File: src/rtl/sbus_rd_master_pkg.sv
// Shared SBUS read-master definitions: FSM state type, timeout defaults, and
// helpers for picking words out of a request mask.
package sbus_rd_master_pkg;

  typedef enum logic [1:0] {
    IDLE = 2'd0,
    STRT = 2'd1,
    XFER = 2'd2,
    FIN  = 2'd3
  } tSbusRdState;

  localparam int ACK_TIMEOUT_DEF   = 64;
  localparam int VALID_TIMEOUT_DEF = 128;

  // Masks use PDP-10 bit order: word index k lives at vector bit 3-k.
  function automatic logic [1:0] low_k(input logic [3:0] m);
    logic [1:0] k_r;
    k_r = 2'd0;
    for (int k = 3; k >= 0; k--)
      if (m[3-k]) k_r = 2'(k);
    return k_r;
  endfunction

  function automatic logic [3:0] k_bit(input logic [1:0] k);
    return 4'b1000 >> k;
  endfunction

endpackage

File: src/rtl/sbus_rd_master_edge.sv
// Rising-edge detector for the SBUS handshake lines (ACKN, DATA_VALID).
module sbus_edge_det #(
  parameter int W = 2
) (
  input  logic         clk_i,
  input  logic         rst_i,
  input  logic [W-1:0] sig_i,
  output logic [W-1:0] rise_o
);

  logic [W-1:0] prev_q;

  always_ff @(posedge clk_i) begin
    if (rst_i) prev_q <= '0;
    else       prev_q <= sig_i;
  end

  assign rise_o = sig_i & ~prev_q;

endmodule

File: src/rtl/sbus_rd_master.sv
// SBUS read master: issues one START per request, tracks ACKN and DATA_VALID
// edges per requested word, returns words to the client, aborts on timeout.
module sbus_rd_master
  import sbus_rd_master_pkg::*;
#(
  parameter int ACK_TIMEOUT   = ACK_TIMEOUT_DEF,
  parameter int VALID_TIMEOUT = VALID_TIMEOUT_DEF
) (
  input  logic        CLK,
  input  logic        RESET,
  input  logic        REQ,
  input  logic [21:0] REQ_ADR,   // [21:0] = PDP bits 14:35
  input  logic [3:0]  REQ_RQ,    // [3:0]  = PDP bits 0:3
  output logic        READY,
  output logic        START,
  output logic [21:0] ADR,
  output logic [3:0]  RQ,
  input  logic        ACKN,
  input  logic        DATA_VALID,
  input  logic [35:0] D,
  output logic        WD_VALID,
  output logic [35:0] WD_DATA,
  output logic [1:0]  WD_OFS,
  output logic        DONE,
  output logic        NXM
);

  localparam int TMAX  = (ACK_TIMEOUT > VALID_TIMEOUT) ? ACK_TIMEOUT : VALID_TIMEOUT;
  localparam int CNT_W = $clog2(TMAX + 2);

  tSbusRdState      state_q, state_d;
  logic [21:0]      adr_q, adr_d;
  logic [3:0]       rq_q, rq_d, ack_left_q, ack_left_d, rd_left_q, rd_left_d;
  logic [CNT_W-1:0] cnt_q, cnt_d;
  logic             wd_valid_q, wd_valid_d, nxm_q, nxm_d;
  logic [35:0]      wd_data_q, wd_data_d;
  logic [1:0]       wd_ofs_q, wd_ofs_d, rd_k;
  logic [1:0]       rise;
  logic             ack_hit, dv_hit, busy;

  sbus_edge_det #(.W(2)) u_edge (
    .clk_i  (CLK),
    .rst_i  (RESET),
    .sig_i  ({ACKN, DATA_VALID}),
    .rise_o (rise)
  );

  // Edges only count while a transfer owns the bus and a word is still owed.
  assign busy    = (state_q == STRT) || (state_q == XFER);
  assign ack_hit = busy && rise[1] && (ack_left_q != 4'd0);
  assign dv_hit  = busy && rise[0] && (rd_left_q != 4'd0);
  assign rd_k    = low_k(rd_left_q);

  always_comb begin
    state_d    = state_q;
    adr_d      = adr_q;
    rq_d       = rq_q;
    ack_left_d = ack_left_q;
    rd_left_d  = rd_left_q;
    cnt_d      = cnt_q;
    wd_valid_d = 1'b0;
    wd_data_d  = wd_data_q;
    wd_ofs_d   = wd_ofs_q;
    nxm_d      = 1'b0;

    if (ack_hit) ack_left_d = ack_left_q & ~k_bit(low_k(ack_left_q));
    if (dv_hit) begin
      rd_left_d  = rd_left_q & ~k_bit(rd_k);
      wd_valid_d = 1'b1;
      wd_data_d  = D;
      wd_ofs_d   = adr_q[1:0] + rd_k;
    end

    case (state_q)
      IDLE: if (REQ) begin
        if (REQ_RQ != 4'd0) begin
          adr_d      = REQ_ADR;
          rq_d       = REQ_RQ;
          ack_left_d = REQ_RQ;
          rd_left_d  = REQ_RQ;
          state_d    = STRT;
        end else begin
          state_d = FIN;
        end
      end
      STRT: begin
        cnt_d   = '0;
        state_d = XFER;
      end
      XFER: begin
        cnt_d = (ack_hit || dv_hit) ? '0 : cnt_q + CNT_W'(1);
        if (!ack_hit && !dv_hit &&
            (((ack_left_q != 4'd0) && (cnt_q == CNT_W'(ACK_TIMEOUT))) ||
             ((ack_left_q == 4'd0) && (rd_left_q != 4'd0) &&
              (cnt_q == CNT_W'(VALID_TIMEOUT))))) begin
          nxm_d      = 1'b1;
          ack_left_d = 4'd0;
          rd_left_d  = 4'd0;
          cnt_d      = '0;
          state_d    = IDLE;
        end else if ((ack_left_q == 4'd0) && (rd_left_q == 4'd0) && !ACKN && !DATA_VALID) begin
          state_d = FIN;
        end
      end
      FIN:     state_d = IDLE;
      default: state_d = IDLE;
    endcase
  end

  always_ff @(posedge CLK) begin
    if (RESET) begin
      state_q    <= IDLE;
      adr_q      <= '0;
      rq_q       <= '0;
      ack_left_q <= '0;
      rd_left_q  <= '0;
      cnt_q      <= '0;
      wd_valid_q <= 1'b0;
      wd_data_q  <= '0;
      wd_ofs_q   <= '0;
      nxm_q      <= 1'b0;
    end else begin
      state_q    <= state_d;
      adr_q      <= adr_d;
      rq_q       <= rq_d;
      ack_left_q <= ack_left_d;
      rd_left_q  <= rd_left_d;
      cnt_q      <= cnt_d;
      wd_valid_q <= wd_valid_d;
      wd_data_q  <= wd_data_d;
      wd_ofs_q   <= wd_ofs_d;
      nxm_q      <= nxm_d;
    end
  end

  assign READY    = (state_q == IDLE);
  assign START    = (state_q == STRT);
  assign DONE     = (state_q == FIN);
  assign ADR      = adr_q;
  assign RQ       = rq_q;
  assign WD_VALID = wd_valid_q;
  assign WD_DATA  = wd_data_q;
  assign WD_OFS   = wd_ofs_q;
  assign NXM      = nxm_q;

endmodule

File: config.mk
export PLATFORM = ihp-sg13g2
export DESIGN_NAME = sbus_rd_master
export DESIGN_NICKNAME = d
export VERILOG_FILES = /design/src/rtl/sbus_rd_master_pkg.sv /design/src/rtl/sbus_rd_master_edge.sv /design/src/rtl/sbus_rd_master.sv
export SDC_FILE = /design/constraint.sdc
export NUM_CORES = 1
export LEC_CHECK = 0
export BUFFER_PORTS_ARGS = -buffer_cell sg13g2_buf_4
export CAP_MARGIN = 20
export CORE_MARGIN = 25
export CORE_UTILIZATION = 35
export CTS_CLUSTER_SIZE = 8
export DETAILED_ROUTE_END_ITERATION = 16
export GPL_TIMING_DRIVEN = 0
export MAX_ROUTING_LAYER = Metal4
export PLACE_DENSITY_LB_ADDON = 0.2
export SETUP_SLACK_MARGIN = 0.1
export SYNTH_ARGS = -nofsm -noshare
export SYNTH_HDL_FRONTEND = slang
export SYNTH_SLANG_ARGS = --single-unit
export TNS_END_PERCENT = 5
File: constraint.sdc
create_clock -name CLK -period 1.8 [get_ports CLK]
set_clock_uncertainty 0.15 [all_clocks]
set_input_delay 0.09 -clock CLK [delete_from_list [all_inputs] [get_ports CLK]]
set_output_delay 0.09 -clock CLK [all_outputs]
set_load 0.02 [all_outputs]
File: ihp-sg13g2_excerpts/config.mk
# From ihp-sg13g2/config.mk (excerpt)
# A value set with ?= is a default, which the design's own settings replace.
export DONT_USE_CELLS += \
sg13g2_lgcp_1 \
sg13g2_sighold \
sg13g2_slgcp_1 \
sg13g2_dfrbp_2
export MIN_ROUTING_LAYER    ?= Metal2
export MAX_ROUTING_LAYER    ?= Metal5
File: ihp-sg13g2_excerpts/tech.lef
# From ihp-sg13g2/lef/sg13g2_tech.lef (excerpt)
LAYER Metal2
  TYPE ROUTING ;
  DIRECTION VERTICAL ;
  PITCH 0.48 ;
  WIDTH 0.20 ;
END Metal2
LAYER Metal3
  TYPE ROUTING ;
  DIRECTION HORIZONTAL ;
  PITCH 0.42 ;
  WIDTH 0.20 ;
END Metal3
LAYER Metal4
  TYPE ROUTING ;
  DIRECTION VERTICAL ;
  PITCH 0.48 ;
  WIDTH 0.20 ;
END Metal4
LAYER Metal5
  TYPE ROUTING ;
  DIRECTION HORIZONTAL ;
  PITCH 0.42 ;
  WIDTH 0.20 ;
END Metal5
# From ihp-sg13g2/lef/sg13g2_stdcell.lef (excerpt)
SITE CoreSite
  CLASS CORE ;
  SIZE 0.48 BY 3.78 ;
END CoreSite
File: ihp-sg13g2_excerpts/setRC.tcl
# From ihp-sg13g2/setRC.tcl (excerpt)
# Resistance in kohm and capacitance in pF, per um of wire. Final timing uses extracted values instead.
set_layer_rc -layer Metal2 -resistance 2.53519E-03 -capacitance 1.69121E-04
set_layer_rc -layer Metal3 -resistance 1.54329E-03 -capacitance 1.82832E-04
set_layer_rc -layer Metal4 -resistance 6.31424E-04 -capacitance 1.66454E-04
set_layer_rc -layer Metal5 -resistance 6.84051E-04 -capacitance 8.57431E-05
set_wire_rc -signal -resistance 2.07259E-03 -capacitance 1.73072E-04
set_wire_rc -clock -resistance 2.48603E-03 -capacitance 1.44812E-04
File: ihp-sg13g2_excerpts/cells.lib
/* Excerpt of the cell library that the flow read, with its values unchanged. It holds, for a
   selection of cell families, the type with the most total area after synthesis of the first run.
   Some cells of the worst setup path after synthesis of the first run are included. Delay tables
   are given for some arcs of that path, cut to the rows and columns near its slews and loads.
   Everything else is left out. */
/* ihp-sg13g2/lib/sg13g2_stdcell_typ_1p20V_25C.lib */
library (sg13g2_stdcell_typ_1p20V_25C) {
  delay_model : table_lookup;
  capacitive_load_unit (1,pf);
  leakage_power_unit : "1pW";
  time_unit : "1ns";
  voltage_unit : "1V";
  nom_temperature : 25;
  nom_voltage : 1.2;
  operating_conditions (sg13g2_stdcell_typ_1p20V_25C) {
    process : 1;
    temperature : 25;
    voltage : 1.2;
  }
  lu_table_template (TIMING_DELAY_7x7ds1) {
    variable_1 : input_net_transition;
    variable_2 : total_output_net_capacitance;
  }
  cell (sg13g2_a21oi_1) {
    area : 9.072;
    cell_leakage_power : 114.477;
    pin (Y) {
      direction : "output";
      function : "!((A1*A2)+B1)";
      timing () {
        related_pin : "A2";
        timing_sense : negative_unate;
        timing_type : combinational;
        cell_fall (TIMING_DELAY_7x7ds1) {
          index_1 ("0.0186, 0.0966, 0.174");
          index_2 ("0.001, 0.0234");
          values ( \
            "0.0437264, 0.138243", \
            "0.0725252, 0.175583", \
            "0.0914559, 0.207923" \
          );
        }
      }
    }
    pin (A1) {
      direction : "input";
      capacitance : 0.00301392;
      rise_capacitance : 0.00298592;
      fall_capacitance : 0.00304192;
    }
    pin (A2) {
      direction : "input";
      capacitance : 0.00304949;
      rise_capacitance : 0.00309582;
      fall_capacitance : 0.00300316;
    }
    pin (B1) {
      direction : "input";
      capacitance : 0.00287829;
      rise_capacitance : 0.0029488;
      fall_capacitance : 0.00280779;
    }
  }
  cell (sg13g2_and2_1) {
    area : 9.072;
    pin (X) {
      direction : "output";
      function : "(A*B)";
      timing () {
        related_pin : "B";
        timing_sense : positive_unate;
        timing_type : combinational;
        cell_rise (TIMING_DELAY_7x7ds1) {
          index_1 ("0.0966, 0.174, 0.3294, 0.6408");
          index_2 ("0.001, 0.0234, 0.039");
          values ( \
            "0.101782, 0.171414, 0.21506", \
            "0.12286, 0.19369, 0.237393", \
            "0.153264, 0.226618, 0.270243", \
            "0.194895, 0.275986, 0.319144" \
          );
        }
      }
    }
    pin (A) {
      direction : "input";
      capacitance : 0.00254256;
      rise_capacitance : 0.00254437;
      fall_capacitance : 0.00254074;
    }
    pin (B) {
      direction : "input";
      capacitance : 0.00253612;
      rise_capacitance : 0.0025895;
      fall_capacitance : 0.00248274;
    }
  }
  cell (sg13g2_buf_8) {
    area : 23.5872;
    pin (X) {
      direction : "output";
      function : "A";
      timing () {
        related_pin : "A";
        timing_sense : positive_unate;
        timing_type : combinational;
        cell_fall (TIMING_DELAY_7x7ds1) {
          index_1 ("0.0186, 0.0966");
          index_2 ("0.001, 0.1872");
          values ( \
            "0.0630408, 0.128584", \
            "0.100198, 0.166951" \
          );
        }
      }
    }
    pin (A) {
      direction : "input";
      capacitance : 0.00856578;
      rise_capacitance : 0.00870885;
      fall_capacitance : 0.00842272;
    }
  }
  cell (sg13g2_dfrbpq_1) {
    area : 48.9888;
    cell_leakage_power : 510.516;
    pin (Q) {
      direction : "output";
      function : "IQ";
      timing () {
        related_pin : "CLK";
        timing_sense : non_unate;
        timing_type : rising_edge;
        cell_fall (TIMING_DELAY_7x7ds1) {
          index_1 ("0.0186, 0.0966, 0.174");
          index_2 ("0.001, 0.0234");
          values ( \
            "0.154285, 0.209118", \
            "0.191894, 0.246853", \
            "0.217177, 0.272107" \
          );
        }
      }
    }
    pin (CLK) {
      direction : "input";
      capacitance : 0.00276968;
      rise_capacitance : 0.00296935;
      fall_capacitance : 0.00253673;
    }
    pin (D) {
      direction : "input";
      capacitance : 0.00141962;
      rise_capacitance : 0.00140953;
      fall_capacitance : 0.00142972;
    }
    pin (RESET_B) {
      direction : "input";
      capacitance : 0.00508666;
      rise_capacitance : 0.00509659;
      fall_capacitance : 0.00507838;
    }
    ff (IQ,IQN) {
      clear : "RESET_B'";
      clocked_on : "CLK";
      next_state : "D";
    }
  }
  cell (sg13g2_nand2_1) {
    area : 7.2576;
    cell_leakage_power : 81.2456;
    pin (Y) {
      direction : "output";
      function : "!(A*B)";
      timing () {
        related_pin : "B";
        timing_sense : negative_unate;
        timing_type : combinational;
        cell_rise (TIMING_DELAY_7x7ds1) {
          index_1 ("0.0186, 0.0966, 0.174");
          index_2 ("0.001, 0.0234");
          values ( \
            "0.0264791, 0.090237", \
            "0.0522366, 0.133473", \
            "0.0659379, 0.1681" \
          );
        }
      }
    }
    pin (A) {
      direction : "input";
      capacitance : 0.00288593;
      rise_capacitance : 0.00292764;
      fall_capacitance : 0.00284422;
    }
    pin (B) {
      direction : "input";
      capacitance : 0.00297812;
      rise_capacitance : 0.00309603;
      fall_capacitance : 0.0028602;
    }
  }
  cell (sg13g2_nor2_1) {
    area : 7.2576;
    pin (Y) {
      direction : "output";
      function : "!(A+B)";
      timing () {
        related_pin : "B";
        timing_sense : negative_unate;
        timing_type : combinational;
        cell_rise (TIMING_DELAY_7x7ds1) {
          index_1 ("0.0186, 0.0966, 0.174");
          index_2 ("0.0234, 0.039");
          values ( \
            "0.167884, 0.257977", \
            "0.203188, 0.293381", \
            "0.236449, 0.327929" \
          );
        }
      }
    }
    pin (A) {
      direction : "input";
      capacitance : 0.00304068;
      rise_capacitance : 0.00301218;
      fall_capacitance : 0.00306918;
    }
    pin (B) {
      direction : "input";
      capacitance : 0.00291906;
      rise_capacitance : 0.00299277;
      fall_capacitance : 0.00284534;
    }
  }
  cell (sg13g2_o21ai_1) {
    area : 9.072;
    cell_leakage_power : 126.64;
    pin (Y) {
      direction : "output";
      function : "!((A1+A2)*B1)";
    }
    pin (A1) {
      direction : "input";
      capacitance : 0.00337155;
      rise_capacitance : 0.00346418;
      fall_capacitance : 0.00327892;
    }
    pin (A2) {
      direction : "input";
      capacitance : 0.0033406;
      rise_capacitance : 0.00352754;
      fall_capacitance : 0.00315366;
    }
    pin (B1) {
      direction : "input";
      capacitance : 0.00320963;
      rise_capacitance : 0.00329962;
      fall_capacitance : 0.00311964;
    }
  }
}
## Word level (Yosys, flattened, before mapping)

Cells that the tools add are included.

- Flip-flop bits (word level): 86
- Bits in latches: 0
- Memory bits (writable): 0
- Bits in read-only memories: 0
- Bits of input ports: 67
- Output and inout port bits: 69
- Word-level logic and storage cells: 87
- Memories kept: 0

- $add $sub $neg: 2
- Multipliers: 0
- Div/mod/pow operators: 0
- $lt $le $gt $ge: 0
- Eq/ne operators: 7
- Shift-type cells: 2
- Mux-type cells: 29
- Bitwise gates (word level): 7
- Reductions and logical operators: 29

Operators with widths:

| cell | number |
|---|---|
| $mux 4 | 8 |
| $mux 2 | 13 |
| $mux 8 | 2 |
| $pmux 4 s2 | 2 |
| $pmux 8 s2 | 1 |
| $logic_and 1x1->1 | 12 |
| $reduce_bool 4->1 | 3 |
| $add 8x1->8 const B | 1 |
| $and 4x4->4 | 2 |
| $eq 8x7->1 const B | 1 |
| $eq 8x8->1 const B | 1 |
| $logic_not 4->1 | 2 |
| $not 4->4 | 2 |
| $pmux 2 s4 | 1 |
| $shr 4x2->4 const A | 2 |
| $eq 2x2->1 const B | 2 |
| $logic_not 1->1 | 4 |
| $logic_or 1x1->1 | 3 |
| $ne 3x1->1 const B | 1 |
| $reduce_and 3->1 | 1 |
| $add 2x2->2 | 1 |
| $and 2x2->2 | 1 |
| $eq 2x1->1 const B | 1 |
| $logic_not 2->1 | 1 |
| 7 further kinds | 8 |

## Logic depth before layout (Yosys ltp)

Gate-level depths: netlist of the first run.

- Word-level depth: 12
- Mapped depth: 9
- Mapped depth without buffers: 5

## Cells and area by module

A second synthesis of the first run with hierarchy kept.

- Cell total of the unflattened synthesis: 420
- Area, all modules: 7092.1 sq um

By module, submodules not included:

| module | times used | cells each | area each (sq um) | sequential area each (sq um) |
|---|---|---|---|---|
| sbus_rd_master | 1 | 413 | 6950.6 | 4115.1 |
| sbus_edge_det | 1 | 7 | 141.5 | 98.0 |

## Least setup slack after synthesis of the first run

OpenSTA, ideal clock, no wires.

- Path type: register -> register
- From: reg state_q[1]
- To: reg adr_q[0] (netlist: ADR[0])
- Setup time: 126 ps
- Arrival: 1105 ps
- Required time: 1524 ps
- Slack: 419 ps
- Cell stages (with the launch flop): 10
- Period minus slack after synthesis: 1381 ps
- Cell sequence: dfrbpq_1 -> buf_8 -> nor2_1 -> and2_1 -> buf_1 -> nand2b_1 -> buf_1 -> buf_1 -> nand2_1 -> a21oi_1

- Cells in the longest elaborated chain, start to end: 2

Ends and longest elaborated chain:

| item | line | text |
|---|---|---|
| from (decl) | sbus_rd_master.sv:31 | `tSbusRdState state_q, state_d;` |
| from (signal assigned) | sbus_rd_master.sv:123 | `state_q <= state_d;` |
| $logic_not 2->1 | -- |  |
| named net READY | sbus_rd_master.sv:14 | `output logic READY,` |
| $reduce_and 3->1 (no line) | -- |  |
| to (signal assigned) | sbus_rd_master.sv:124 | `adr_q <= adr_d;` |
| to (decl) | sbus_rd_master.sv:32 | `logic [21:0] adr_q, adr_d;` |

The timed path passes the listed nets, and every way through them passes these cells.
A chain may end at the register's enable or synchronous reset.

## Final worst setup path of the first run

- From: reg state_q[1]
- To: reg cnt_q[5]

- Cells in the longest elaborated chain, start to end: 9

Ends and longest elaborated chain:

| item | line | text |
|---|---|---|
| $eq 2x1->1 / $eq 2x2->1 (equally long branches) | sbus_rd_master.sv:49, sbus_rd_master.sv:74 |  |
| $logic_or 1x1->1 | sbus_rd_master.sv:49 | `assign busy = (state_q == STRT) \|\| (state_q == XFER);` |
| $logic_and 1x1->1 (on tied branches) (2 in series) | sbus_rd_master.sv:50, sbus_rd_master.sv:51 |  |
| $logic_not 1->1 | sbus_rd_master.sv:92 | `if (!ack_hit && !dv_hit &&` |
| $logic_and 1x1->1 (2 in series) | sbus_rd_master.sv:92 |  |
| $mux 8 | sbus_rd_master.sv:92 |  |
| $pmux 8 s2 | sbus_rd_master.sv:74 | `case (state_q)` |
| to (signal assigned) | sbus_rd_master.sv:128 | `cnt_q <= cnt_d;` |
| to (decl) | sbus_rd_master.sv:34 | `logic [CNT_W-1:0] cnt_q, cnt_d;` |

Several ways; a longest one is shown, not always the timed one.

## Cells and area after synthesis of the first run, for the excerpt's cell types

Cells by type:

| cell type | number | total area (sq um) |
|---|---|---|
| dfrbpq_1 | 86 | 4213.0 |
| nand2_1 | 128 | 929.0 |
| a21oi_1 | 67 | 607.8 |
| o21ai_1 | 16 | 145.2 |
| nor2_1 | 17 | 123.4 |
| buf_8 | 1 | 23.6 |
| and2_1 | 2 | 18.1 |
| types not in the excerpt (22) | 109 | 1055.7 |
| all cells | 426 | 7115.8 |

## Slew, load and delay along the worst setup path after synthesis of the first run

OpenSTA, ideal clock, no wires.

- Path type: register -> register
- Clock arrival at the launching flip-flop: 0.0000 ns

Arc by arc:

| cell type | pins | edges | slew at the input (ns) | output load (pF) | arc delay (ns) |
|---|---|---|---|---|---|
| dfrbpq_1 | CLK to Q | rise to fall | 0.0000 | 0.0084 | 0.1635 |
| buf_8 | A to X | fall to fall | 0.0358 | 0.0337 | 0.0828 |
| nor2_1 | B to Y | fall to rise | 0.0286 | 0.0256 | 0.1854 |
| and2_1 | B to X | rise to rise | 0.2255 | 0.0023 | 0.1371 |
| buf_1 | A to X | rise to rise | 0.0292 | 0.0180 | 0.1042 |
| nand2b_1 | B to Y | rise to fall | 0.0825 | 0.0022 | 0.0627 |
| buf_1 | A to X | fall to fall | 0.0349 | 0.0220 | 0.1115 |
| buf_1 | A to X | fall to fall | 0.0758 | 0.0286 | 0.1446 |
| nand2_1 | B to Y | fall to rise | 0.0957 | 0.0031 | 0.0595 |
| a21oi_1 | A2 to Y | rise to fall | 0.0417 | 0.0014 | 0.0541 |

- Arrival: 1.1054 ns
- Required time: 1.5240 ns
- Slack: 0.4186 ns

==> impl_metrics.env, run 1 <==
export IMPL_timing_critical_path_to_type="register"
export IMPL_floorplan_die_area_um2=37100
export IMPL_critical_path_buf_inv_count=6
export IMPL_die_height_um=193
export IMPL_area_growth_synth_to_finish_pct=67.3
export IMPL_wirelength_metal2_um=10200
export IMPL_dp_cells=669
export IMPL_remaining_drc_errors=0
export IMPL_start_util_pct=35.8
export IMPL_detailroute_wirelength_metal4_um=370
export IMPL_setup_violations_final=0
export IMPL_critPathKind="register to register"
export IMPL_synth_simple_gate_area_share_pct=23.3
export IMPL_taps=0
export IMPL_clk_path_buf_depth=2
export IMPL_route_final_wire_length_um=18900
export IMPL_fmax_mhz=612
export IMPL_worst_path_dominant_cell_family="buffers and inverters"
export IMPL_grt_ovf=0
export IMPL_detail_route_antenna_nets=0
export IMPL_portion_of_the_post_synthesis_area_used_by_sequential_elements_pct=59.2
export IMPL_worst_voltage_drop_across_the_vdd_grid_mv=7.47
export IMPL_dr_pass1_iters=4
export IMPL_setup_repair_after_global_routing_missed_its_margin="yes"
export IMPL_initial_antenna_violation_count=0
export IMPL_wire_per_inst_um=24.4
export IMPL_gp_congestion=0.701
export IMPL_buffer_ports_inserted=135
export IMPL_worst_setup_path_start_kind="register"
export IMPL_critPathArrivalTime_ns=1.64
export IMPL_cts_reportedPaths_clkPinSlew_ns=0.03
export IMPL_timing_hold_violations_final=0
export IMPL_synth_compound_area_share_pct=12.2
export IMPL_synth_main_ff_cell="dfrbpq_1"
export IMPL_route_metal3_wl_um=8280
export IMPL_antennaDiodeCount=0
export IMPL_cts_root_buf="buf_8"
export IMPL_synth_largest_area_cell="dfrbpq_1"
export IMPL_chipWidth_um=193
export IMPL_final_min_period_over_clock_period_pct=90.8
export IMPL_clk_insertion_delay_late_ns=0.30
export IMPL_cts_buffers=17
export IMPL_max_cap_viol_count=0
export IMPL_grt_max_degree=17
export IMPL_post_synth_num_cell_types=29
export IMPL_ys_ff_latch=86
export IMPL_crit_path_max_fanout=8
export IMPL_gr_usage_all_layers_pct=9.69
export IMPL_status="complete, but fails checks"
export IMPL_post_dp_hpwl_um=14400
export IMPL_muxShareOfSynthArea_pct=0
export IMPL_register_area_um2=4210
export IMPL_synth_area_um2=7120
export IMPL_htree_num_levels=4
export IMPL_via_density_per_instance=5.00
export IMPL_worst_slew_pin_transition_ns=0.312
export IMPL_critical_path_max_stage_delay_ns=0.19
export IMPL_filler_cell_count=1026
export IMPL_finalCriticalPeriod_ns=1.64
export IMPL_tritoncts_sinks=86
export IMPL_most_used_standard_cell_by_instance_count_after_synthesis="nand2_1"
export IMPL_hold_path_class="register to register"
export IMPL_synth_yosys_warnings=1
export IMPL_total_leakage_power_nw=598
export IMPL_multi_input_comb_area_um2=2610
export IMPL_vias=3869
export IMPL_yosysTopAreaCellShare_pct=59.2
export IMPL_worstPathCellList="buf_8 -> buf_4 -> xnor2_1 -> buf_2 -> nor3_2 -> buf_2 -> nor4_2 -> buf_2 -> buf_4 -> nand4_1 -> o21ai_1"
export IMPL_coreArea_um2=19900
export IMPL_pin_count=136
export IMPL_clock_tree_from_tritoncts="built"
export IMPL_hold_slack_ns=0.148
export IMPL_timing_setup_tns_ns=0
export IMPL_utilization_pct=59.9
export IMPL_finish_net_count=833
export IMPL_number_of_cells_produced_by_synthesis=426
export IMPL_power_density_nw_per_um2=454
export IMPL_timing_critical_path_mode_cell="buf_2"
export IMPL_synth_xor_xnor_area_share_pct=1.02
export IMPL_timing_slew_headroom_pct=87.5
export IMPL_synth_area_top_cells="dfrbpq_1 59%, nand2_1 13%, a21oi_1 8.5%"
export IMPL_largest_family_of_logic_cells_by_synthesized_area="simple AND/OR/NAND/NOR gates"
export IMPL_vias_in_the_first_global_route=4080
export IMPL_initialDrtViolationCount=194
export IMPL_proportion_of_layout_cells_with_a_drive_suffix_above_1_pct=22.9
export IMPL_netlist_top_cells_count="128 x nand2_1, 86 x dfrbpq_1, 67 x a21oi_1, 19 x buf_1, 17 x nor2_1"
export IMPL_failing_checks="max-fanout violations"
export IMPL_crit_required_ns=1.81
export IMPL_grt_pass1_wl_um=29100
export IMPL_num_rows=37
export IMPL_critical_path_slowest_cell="dfrbpq_1"
export IMPL_final_max_slew_viol_count=0
export IMPL_finish_cell_count_without_fillers=774
export IMPL_number_of_max_fanout_violations_in_the_final_report=1
export IMPL_synthesis_area_per_instance_um2=16.7
-- metrics by stage --
| stage | instance area [um^2] | total power, W | worst slack, ns |
|---|---|---|---|
| floorplan | 7730 | 0.00305 | 0.419 |
| global placement | 9690 | 0.00331 | 0.229 |
| detailed placement | 9860 | 0.00334 | -0.335 |
| CTS | 11800 | 0.00543 | 0.0813 |
| global route | 11900 | 0.00559 | 0.0432 |
| finish | 11900 | 0.00540 | 0.165 |
-- sequential cells by signal, summed over array words and instances, names as in the netlist --
signal         count
NXM                1
state_q            2
WD_DATA           36
WD_OFS             2
ADR               22
cnt_q              8
RQ                 4
u_edge.prev_q      2
ack_left_q         4
rd_left_q          4
WD_VALID           1
-- cell type report --
| cell class | count | share of cell area (%) |
|---|---|---|
| buffer | 26 | 1.87 |
| clock buffer | 17 | 6.29 |
| clock inverter | 10 | 0.457 |
| inverter | 14 | 0.640 |
| multi-input combinational | 299 | 21.9 |
| sequential | 86 | 35.4 |
| tie | 86 | 5.24 |
| timing repair buffer | 236 | 28.2 |
-- layout by cell type (no fill, tap or decap), drive strengths merged, types with 13 or more instances in the layout --
cell type    Yosys  final
o21ai           16     16
a21oi           67     67
nor3            13     13
tiehi            1     86
nand2          128    128
nor2            17     17
dfrbpq          86     86
inv             14     24
dlygate4sd3      0     68
buf             26    211
-- final timing paths --
kind                           startpoint                       to  slack [ns]  cells after the start
setup reg to reg  state_q[1]$_SDFFE_PP0P_    cnt_q[5]$_SDFFE_PP0P_        0.16                     11
hold / removal    WD_DATA[6]$_SDFFE_PP0P_  WD_DATA[6]$_SDFFE_PP0P_        0.15                      2
hold reg to reg   WD_DATA[6]$_SDFFE_PP0P_  WD_DATA[6]$_SDFFE_PP0P_        0.15                      2
setup / recovery  state_q[1]$_SDFFE_PP0P_    cnt_q[5]$_SDFFE_PP0P_        0.16                     11
-- report_power, final --
group	internal (W)	switching, W
clock network	0.00135	0.000620
registers	0.00272	0.0000443
logic	0.000352	0.000315
-- routing by layer --
| metal | vias up | global-route usage, % | share of wire (%) |
|---|---|---|---|
| Metal2 | 1712 | 18.0 | 54 |
| Metal3 | 59 | 10.8 | 44 |
| Metal4 | 0 | 0 | 2.0 |
| Metal5 | - | - | 0 |
| Metal1 | 2098 | - | - |
-- timing repair --
action,in CTS,in global routing
pin swaps,3,4
cloned,0,0
hold buffers,68,0
endpoints found under the setup margin,68,62
gates resized for setup,7,10
setup buffers,6,4
endpoints found under the hold margin,81,0
-- worst reg2reg max path, delay by kind of cell, from the launching register on --
family	cells	stage delay, ns
XOR/XNOR	1	0.11
AO/OA/AOI/OAI	1	0.07
flip-flops	1	0.19
buffers and inverters	6	0.66
AND/OR/NAND/NOR	3	0.31
-- logic make-up after synthesis --
group	after synthesis
other	1
XOR/XNOR	5
AO/OA/AOI/OAI	93
flip-flops	86
buffers and inverters	40
AND/OR/NAND/NOR	201
(Power assumes the default switching activity.)
==> run 2, diff against run 1 <==
Settings changed: ABC_AREA set to 1.
==> impl_metrics.env, run 2 <==
export IMPL_synth_area_top_cells="dfrbpq_1 60%, a21oi_1 10%, o21ai_1 8.3%"
export IMPL_via_density_per_instance=4.84
export IMPL_clk_insertion_delay_late_ns=0.30
export IMPL_grt_max_degree=17
export IMPL_setup_repair_after_global_routing_missed_its_margin="no"
export IMPL_htree_num_levels=4
export IMPL_critical_path_slowest_cell="dlygate4sd3_1"
export IMPL_initial_antenna_violation_count=0
export IMPL_worst_setup_path_start_kind="primary input"
export IMPL_clock_tree_from_tritoncts="built"
export IMPL_failing_checks="max-fanout violations"
export IMPL_timing_setup_tns_ns=0
export IMPL_initialDrtViolationCount=254
export IMPL_vias=3749
export IMPL_netlist_top_cells_count="86 x dfrbpq_1, 81 x a21oi_1, 81 x inv_1, 65 x o21ai_1, 35 x nand2_1"
export IMPL_timing_critical_path_mode_cell="buf_4"
export IMPL_post_synth_num_cell_types=22
export IMPL_gr_usage_all_layers_pct=9.24
export IMPL_max_cap_viol_count=0
export IMPL_wire_per_inst_um=23.2
export IMPL_hold_path_class="register to register"
export IMPL_fmax_mhz=630
export IMPL_tritoncts_sinks=86
export IMPL_timing_slew_headroom_pct=91.2
export IMPL_portion_of_the_post_synthesis_area_used_by_sequential_elements_pct=59.5
export IMPL_cts_reportedPaths_clkPinSlew_ns=0.03
export IMPL_vias_in_the_first_global_route=4072
export IMPL_final_min_period_over_clock_period_pct=88.2
export IMPL_grt_pass1_wl_um=27300
export IMPL_dp_cells=680
export IMPL_synthesis_area_per_instance_um2=16.1
export IMPL_floorplan_die_area_um2=37000
export IMPL_final_max_slew_viol_count=0
export IMPL_area_growth_synth_to_finish_pct=65.1
export IMPL_ys_ff_latch=86
export IMPL_crit_path_max_fanout=8
export IMPL_crit_required_ns=1.83
export IMPL_dr_pass1_iters=4
export IMPL_number_of_cells_produced_by_synthesis=440
export IMPL_synth_area_um2=7080
export IMPL_chipWidth_um=192
export IMPL_buffer_ports_inserted=134
export IMPL_cts_buffers=17
export IMPL_synth_largest_area_cell="dfrbpq_1"
export IMPL_filler_cell_count=1042
export IMPL_most_used_standard_cell_by_instance_count_after_synthesis="dfrbpq_1"
export IMPL_worstPathCellList="dlygate4sd3_1 -> buf_4 -> nor3_1 -> nand2b_1 -> nand2_2 -> buf_4 -> buf_1 -> buf_4 -> buf_1 -> a21oi_1"
export IMPL_finish_cell_count_without_fillers=774
export IMPL_critPathArrivalTime_ns=1.61
export IMPL_report_power_total_w=0.00626
export IMPL_worst_voltage_drop_across_the_vdd_grid_mv=4.81
export IMPL_final_common_cell="buf_4"
export IMPL_largest_reg_flops=36
export IMPL_start_util_pct=35.7
export IMPL_number_of_max_fanout_violations_in_the_final_report=1
export IMPL_detail_route_antenna_nets=0
export IMPL_proportion_of_layout_cells_with_a_drive_suffix_above_1_pct=22.1
export IMPL_coreArea_um2=19800
export IMPL_finish_net_count=833
export IMPL_synth_yosys_warnings=1
export IMPL_timing_hold_violations_final=0
export IMPL_yosysTopAreaCellShare_pct=59.5
export IMPL_setup_violations_final=0
export IMPL_clk_path_buf_depth=2
export IMPL_gp_congestion=0.707
export IMPL_worst_slew_pin_transition_ns=0.219
export IMPL_synth_main_ff_cell="dfrbpq_1"
export IMPL_total_leakage_power_nw=609
export IMPL_status="complete, but fails checks"
export IMPL_post_dp_hpwl_um=13800
export IMPL_cts_root_buf="buf_8"
export IMPL_critical_path_max_stage_delay_ns=0.38
export IMPL_critPathKind="primary input to register"
export IMPL_die_height_um=192
export IMPL_finalCriticalPeriod_ns=1.59
export IMPL_remaining_drc_errors=0
export IMPL_route_final_wire_length_um=17900
export IMPL_mostFrequentLayoutCells="138 x buf_4, 91 x inv_1, 86 x dfrbpq_1, 86 x tiehi, 81 x a21oi_1"
export IMPL_grt_ovf=0
export IMPL_num_rows=37
export IMPL_antennaDiodeCount=0
export IMPL_power_density_nw_per_um2=535
export IMPL_pin_count=136
export IMPL_timing_critical_path_to_type="register"
export IMPL_taps=0
==> run 2: changes by cell type after synthesis, sizes merged, moves of 4 or more <==
cell / previous run / this run
inv: 14 / 81
nand3: 7 / 2
nor4: 7 / 1
a21oi: 67 / 81
nor2: 17 / 32
nand2b: 9 / 1
nand2: 128 / 39
nor3: 13 / 4
nor2b: 6 / 10
o21ai: 16 / 65
==> run 2: layer usage <==
metal	vias up	routed length (um)	share of wire, %	GRT usage (%)
Metal1	2053	-	-	-
Metal2	1669	9890	55	16.8
Metal3	27	7940	44	10.5
Metal4	0	107	0.60	0
Metal5	-	0	0	-
==> run 2: critical path: cells and delay by family <==
| kind | cells | cell delay [ns] |
|---|---|---|
| simple gates | 3 | 0.30 |
| buf+inv | 6 | 1.10 |
| compound gates | 1 | 0.11 |
==> run 2: report_power, final <==
| group | internal [W] | total (W) | switching (W) |
|---|---|---|---|
| combinational | 0.000587 | 0.00125 | 0.000660 |
| sequential | 0.00295 | 0.00305 | 0.000102 |
| clock | 0.00135 | 0.00196 | 0.000614 |
==> run 2: cell families after synthesis <==
family | count (synthesis) | synth area share, %
AO/OA/AOI/OAI | 151 | 19.5
buffers and inverters | 104 | 9.18
AND/OR/NAND/NOR | 90 | 10.1
flip-flops | 86 | 59.5
XOR/XNOR | 8 | 1.64
other | 1 | 0.103
==> run 2: timing repair <==
action,CTS,global route
hold endpoints to repair,77,0
hold buffers,66,0
gates resized for setup,0,3
setup buffers,1,0
gates cloned,0,0
endpoints found under the setup margin,16,40
==> run 2: path summary, 6_finish.rpt <==
check             cells after the start                  endpoint                    start  slack (ns)
setup / recovery                     10       ADR[0]$_SDFFE_PP0P_                REQ_RQ[3]        0.21
hold / removal                        2      ADR[14]$_SDFFE_PP0P_     ADR[14]$_SDFFE_PP0P_        0.14
setup reg to reg                      9  WD_DATA[33]$_SDFFE_PP0P_  state_q[1]$_SDFFE_PP0P_        0.24
hold reg to reg                       2      ADR[14]$_SDFFE_PP0P_     ADR[14]$_SDFFE_PP0P_        0.14
==> run 2: area by class of cell <==
cell class	count	area (um^2)	share of cell area [%]
plain buffers	23	209	1.78
flip-flops and latches	86	4210	36.0
repair buffers	222	3180	27.2
clock inverters	10	54.4	0.466
clock buffers	17	749	6.41
tie cells	86	624	5.34
inverters	81	441	3.77
multi-input cells	249	2220	19.0
==> run 2: stage by stage <==
| step | area (um^2) | setup slack [ns] | utilization (%) | hold slack [ns] |
|---|---|---|---|---|
| floorplan | 7700 | 0.546 | - | 0.0316 |
| global placement | 9640 | 0.411 | 48.7 | 0.104 |
| detailed placement | 9790 | 0.0972 | 49.5 | 0.109 |
| CTS | 11700 | 0.102 | 59.0 | 0.139 |
| global route | 11700 | 0.105 | 59.0 | 0.146 |
| finish | 11700 | 0.212 | 59.0 | 0.138 |
==> run 3, diff against run 2 <==
Settings changed: BUFFER_PORTS_ARGS -buffer_cell sg13g2_buf_4 to not set, DONT_BUFFER_PORTS set to 1, PLACE_DENSITY_LB_ADDON 0.2 to not set.
==> impl_metrics.env, run 3 (synthesis results as in run 2) <==
export IMPL_post_dp_cell_area_um2=7850
export IMPL_power_density_nw_per_um2=608
export IMPL_clock_tree_from_tritoncts="built"
export IMPL_proportion_of_layout_cells_with_a_drive_suffix_above_1_pct=6.40
export IMPL_coreArea_um2=19800
export IMPL_holdCritStartpoint="REQ_RQ[1]"
export IMPL_worst_slew_pin_transition_ns=0.242
export IMPL_htree_num_levels=4
export IMPL_timing_critical_path_to_type="register"
export IMPL_critPathArrivalTime_ns=1.63
export IMPL_via_density_per_instance=5.38
export IMPL_remaining_drc_errors=0
export IMPL_finish_cell_count_without_fillers=641
export IMPL_area_growth_synth_to_finish_pct=38.0
export IMPL_worstPathCellList="xor2_1 -> nand2_2 -> nor2b_2 -> buf_4 -> buf_2 -> buf_2 -> buf_2 -> buf_1 -> a21oi_1"
export IMPL_grt_pass1_wl_um=26100
export IMPL_clk_path_buf_depth=2
export IMPL_largest_reg_flops=36
export IMPL_timing_critical_path_mode_cell="buf_2"
export IMPL_mostFrequentLayoutCells="91 x inv_1, 86 x dfrbpq_1, 86 x tiehi, 81 x a21oi_1, 67 x dlygate4sd3_1"
export IMPL_fmax_mhz=616
export IMPL_worst_voltage_drop_across_the_vdd_grid_mv=18.7
export IMPL_vias_in_the_first_global_route=3540
export IMPL_die_height_um=192
export IMPL_num_rows=37
export IMPL_antennaDiodeCount=0
export IMPL_cts_root_buf="buf_8"
export IMPL_grt_ovf=0
export IMPL_pin_count=136
export IMPL_critical_path_slowest_cell="dfrbpq_1"
export IMPL_gr_usage_all_layers_pct=9.01
export IMPL_timing_hold_violations_final=0
export IMPL_clk_insertion_delay_late_ns=0.29
export IMPL_detail_route_antenna_nets=0
export IMPL_regToRegEndpoint="WD_DATA[35]$_SDFFE_PP0P_"
export IMPL_timing_reg2reg_worst_path_depth=9
export IMPL_final_min_period_over_clock_period_pct=90.2
export IMPL_cts_buffers=17
export IMPL_wire_per_inst_um=27.4
export IMPL_tritoncts_sinks=86
export IMPL_finalCriticalPeriod_ns=1.62
export IMPL_postLayoutCellArea_um2=9770
export IMPL_critPathKind="register to register"
export IMPL_filler_cell_count=1123
export IMPL_r2r_start="state_q[1]$_SDFFE_PP0P_"
export IMPL_gp_congestion=0.703
export IMPL_min_to="ADR[17]$_SDFFE_PP0P_"
export IMPL_post_dp_hpwl_um=13500
export IMPL_timing_final_ws_setup_ns=0.176
export IMPL_floorplan_die_area_um2=37000
export IMPL_timing_slew_headroom_pct=90.3
export IMPL_initial_antenna_violation_count=0
export IMPL_setup_repair_after_global_routing_missed_its_margin="yes"
export IMPL_number_of_max_fanout_violations_in_the_final_report=1
export IMPL_crit_path_max_fanout=8
export IMPL_vias=3448
export IMPL_dp_cells=546
export IMPL_hold_path_cell_count=5
export IMPL_max_cap_viol_count=0
export IMPL_dr_pass1_iters=7
export IMPL_route_final_wire_length_um=17500
export IMPL_initialDrtViolationCount=235
export IMPL_pre_cts_ws_ns=-0.104
export IMPL_critical_path_max_stage_delay_ns=0.24
export IMPL_final_max_slew_viol_count=0
export IMPL_worst_r2r_setup_slack_ns=0.18
export IMPL_chipWidth_um=192
export IMPL_cts_reportedPaths_clkPinSlew_ns=0.03
export IMPL_total_leakage_power_nw=696
export IMPL_crit_required_ns=1.81
export IMPL_status="complete, but fails checks"
export IMPL_failing_checks="max-fanout violations"
export IMPL_grt_max_degree=17
export IMPL_final_common_cell="inv_1"
export IMPL_setup_violations_final=0
export IMPL_taps=0
export IMPL_buffer_ports_inserted=0
export IMPL_worst_setup_path_start_kind="register"
export IMPL_hold_path_class="primary input to register"
export IMPL_start_util_pct=35.7
export IMPL_finish_net_count=700
-- run 3: cell types whose count changed in the layout (fill, tap and decap cells not counted), sizes merged --
cell	delta
buf	-134
dlygate4sd3	+1
-- run 3: timing repair --
action / CTS / global route
cloned: 0 / 0
hold buffers: 67 / 0
endpoints found under the setup margin: 20 / 40
gates resized for setup: 3 / 4
endpoints found under the hold margin: 78 / 0
setup buffers: 0 / 1
pin swaps: 0 / 2
-- run 3: power by group --
part | switching (W) | internal [W]
logic | 0.000453 | 0.000313
clock network | 0.000611 | 0.00135
registers | 0.000264 | 0.00295
-- run 3: how the worst max path moves through the flow --
stage	start	to	slack (ns)	cells past startpoint
after floorplan	state_q[1]$_SDFFE_PP0P_	ADR[0]$_SDFFE_PP0P_	0.55	7
after global placement	state_q[1]$_SDFFE_PP0P_	ADR[5]$_SDFFE_PP0P_	0.26	7
after detailed placement	state_q[1]$_SDFFE_PP0P_	ADR[0]$_SDFFE_PP0P_	-0.10	9
after CTS	state_q[1]$_SDFFE_PP0P_	WD_DATA[30]$_SDFFE_PP0P_	0.1	9
after global routing	state_q[1]$_SDFFE_PP0P_	WD_DATA[35]$_SDFFE_PP0P_	0.08	9
final	state_q[1]$_SDFFE_PP0P_	WD_DATA[35]$_SDFFE_PP0P_	0.18	9
-- run 3: area by class of cell --
cell class / count / area, um^2 / share of cell area (%)
clock inverter: 10 / 54.4 / 0.557
timing repair buffer: 89 / 1260 / 12.9
tie: 86 / 624 / 6.39
clock buffer: 17 / 749 / 7.67
inverter: 81 / 441 / 4.51
sequential: 86 / 4210 / 43.1
multi-input combinational: 249 / 2220 / 22.7
buffer: 23 / 209 / 2.14
-- run 3: routing by layer --
layer   vias to the layer above  part of all wire [%]  wire, um  GRT usage (%)
Metal5                        -                     0         0              -
Metal3                       93                    44      7800           10.1
Metal2                     1570                    53      9260           16.5
Metal1                     1785                     -         -              -
Metal4                        0                   2.8       491          0.170
-- run 3: critical path: cells and delay by family, from the launching register on --
family / cells / cell delay (ns)
DFF: 1 / 0.24
and+or+nand+nor: 2 / 0.16
AOI/OAI and AO/OA: 1 / 0.13
buffers and inverters: 5 / 0.63
xor gates and xnor gates: 1 / 0.19
-- run 3: through the flow --
| step | util (%) | setup TNS, ns | power [W] | hold WS, ns |
|---|---|---|---|---|
| 2_1_floorplan | - | 0 | 0.00365 | 0.0316 |
| 3_3_place_gp | 38.9 | 0 | 0.00384 | 0.0413 |
| 3_5_place_dp | 39.6 | -1.38 | 0.00390 | 0.0434 |
| 4_1_cts | 49.3 | 0 | 0.00598 | 0.0763 |
| 5_1_grt | 49.3 | 0 | 0.00619 | 0.0974 |
| 6_report | 49.3 | 0 | 0.00594 | 0.100 |
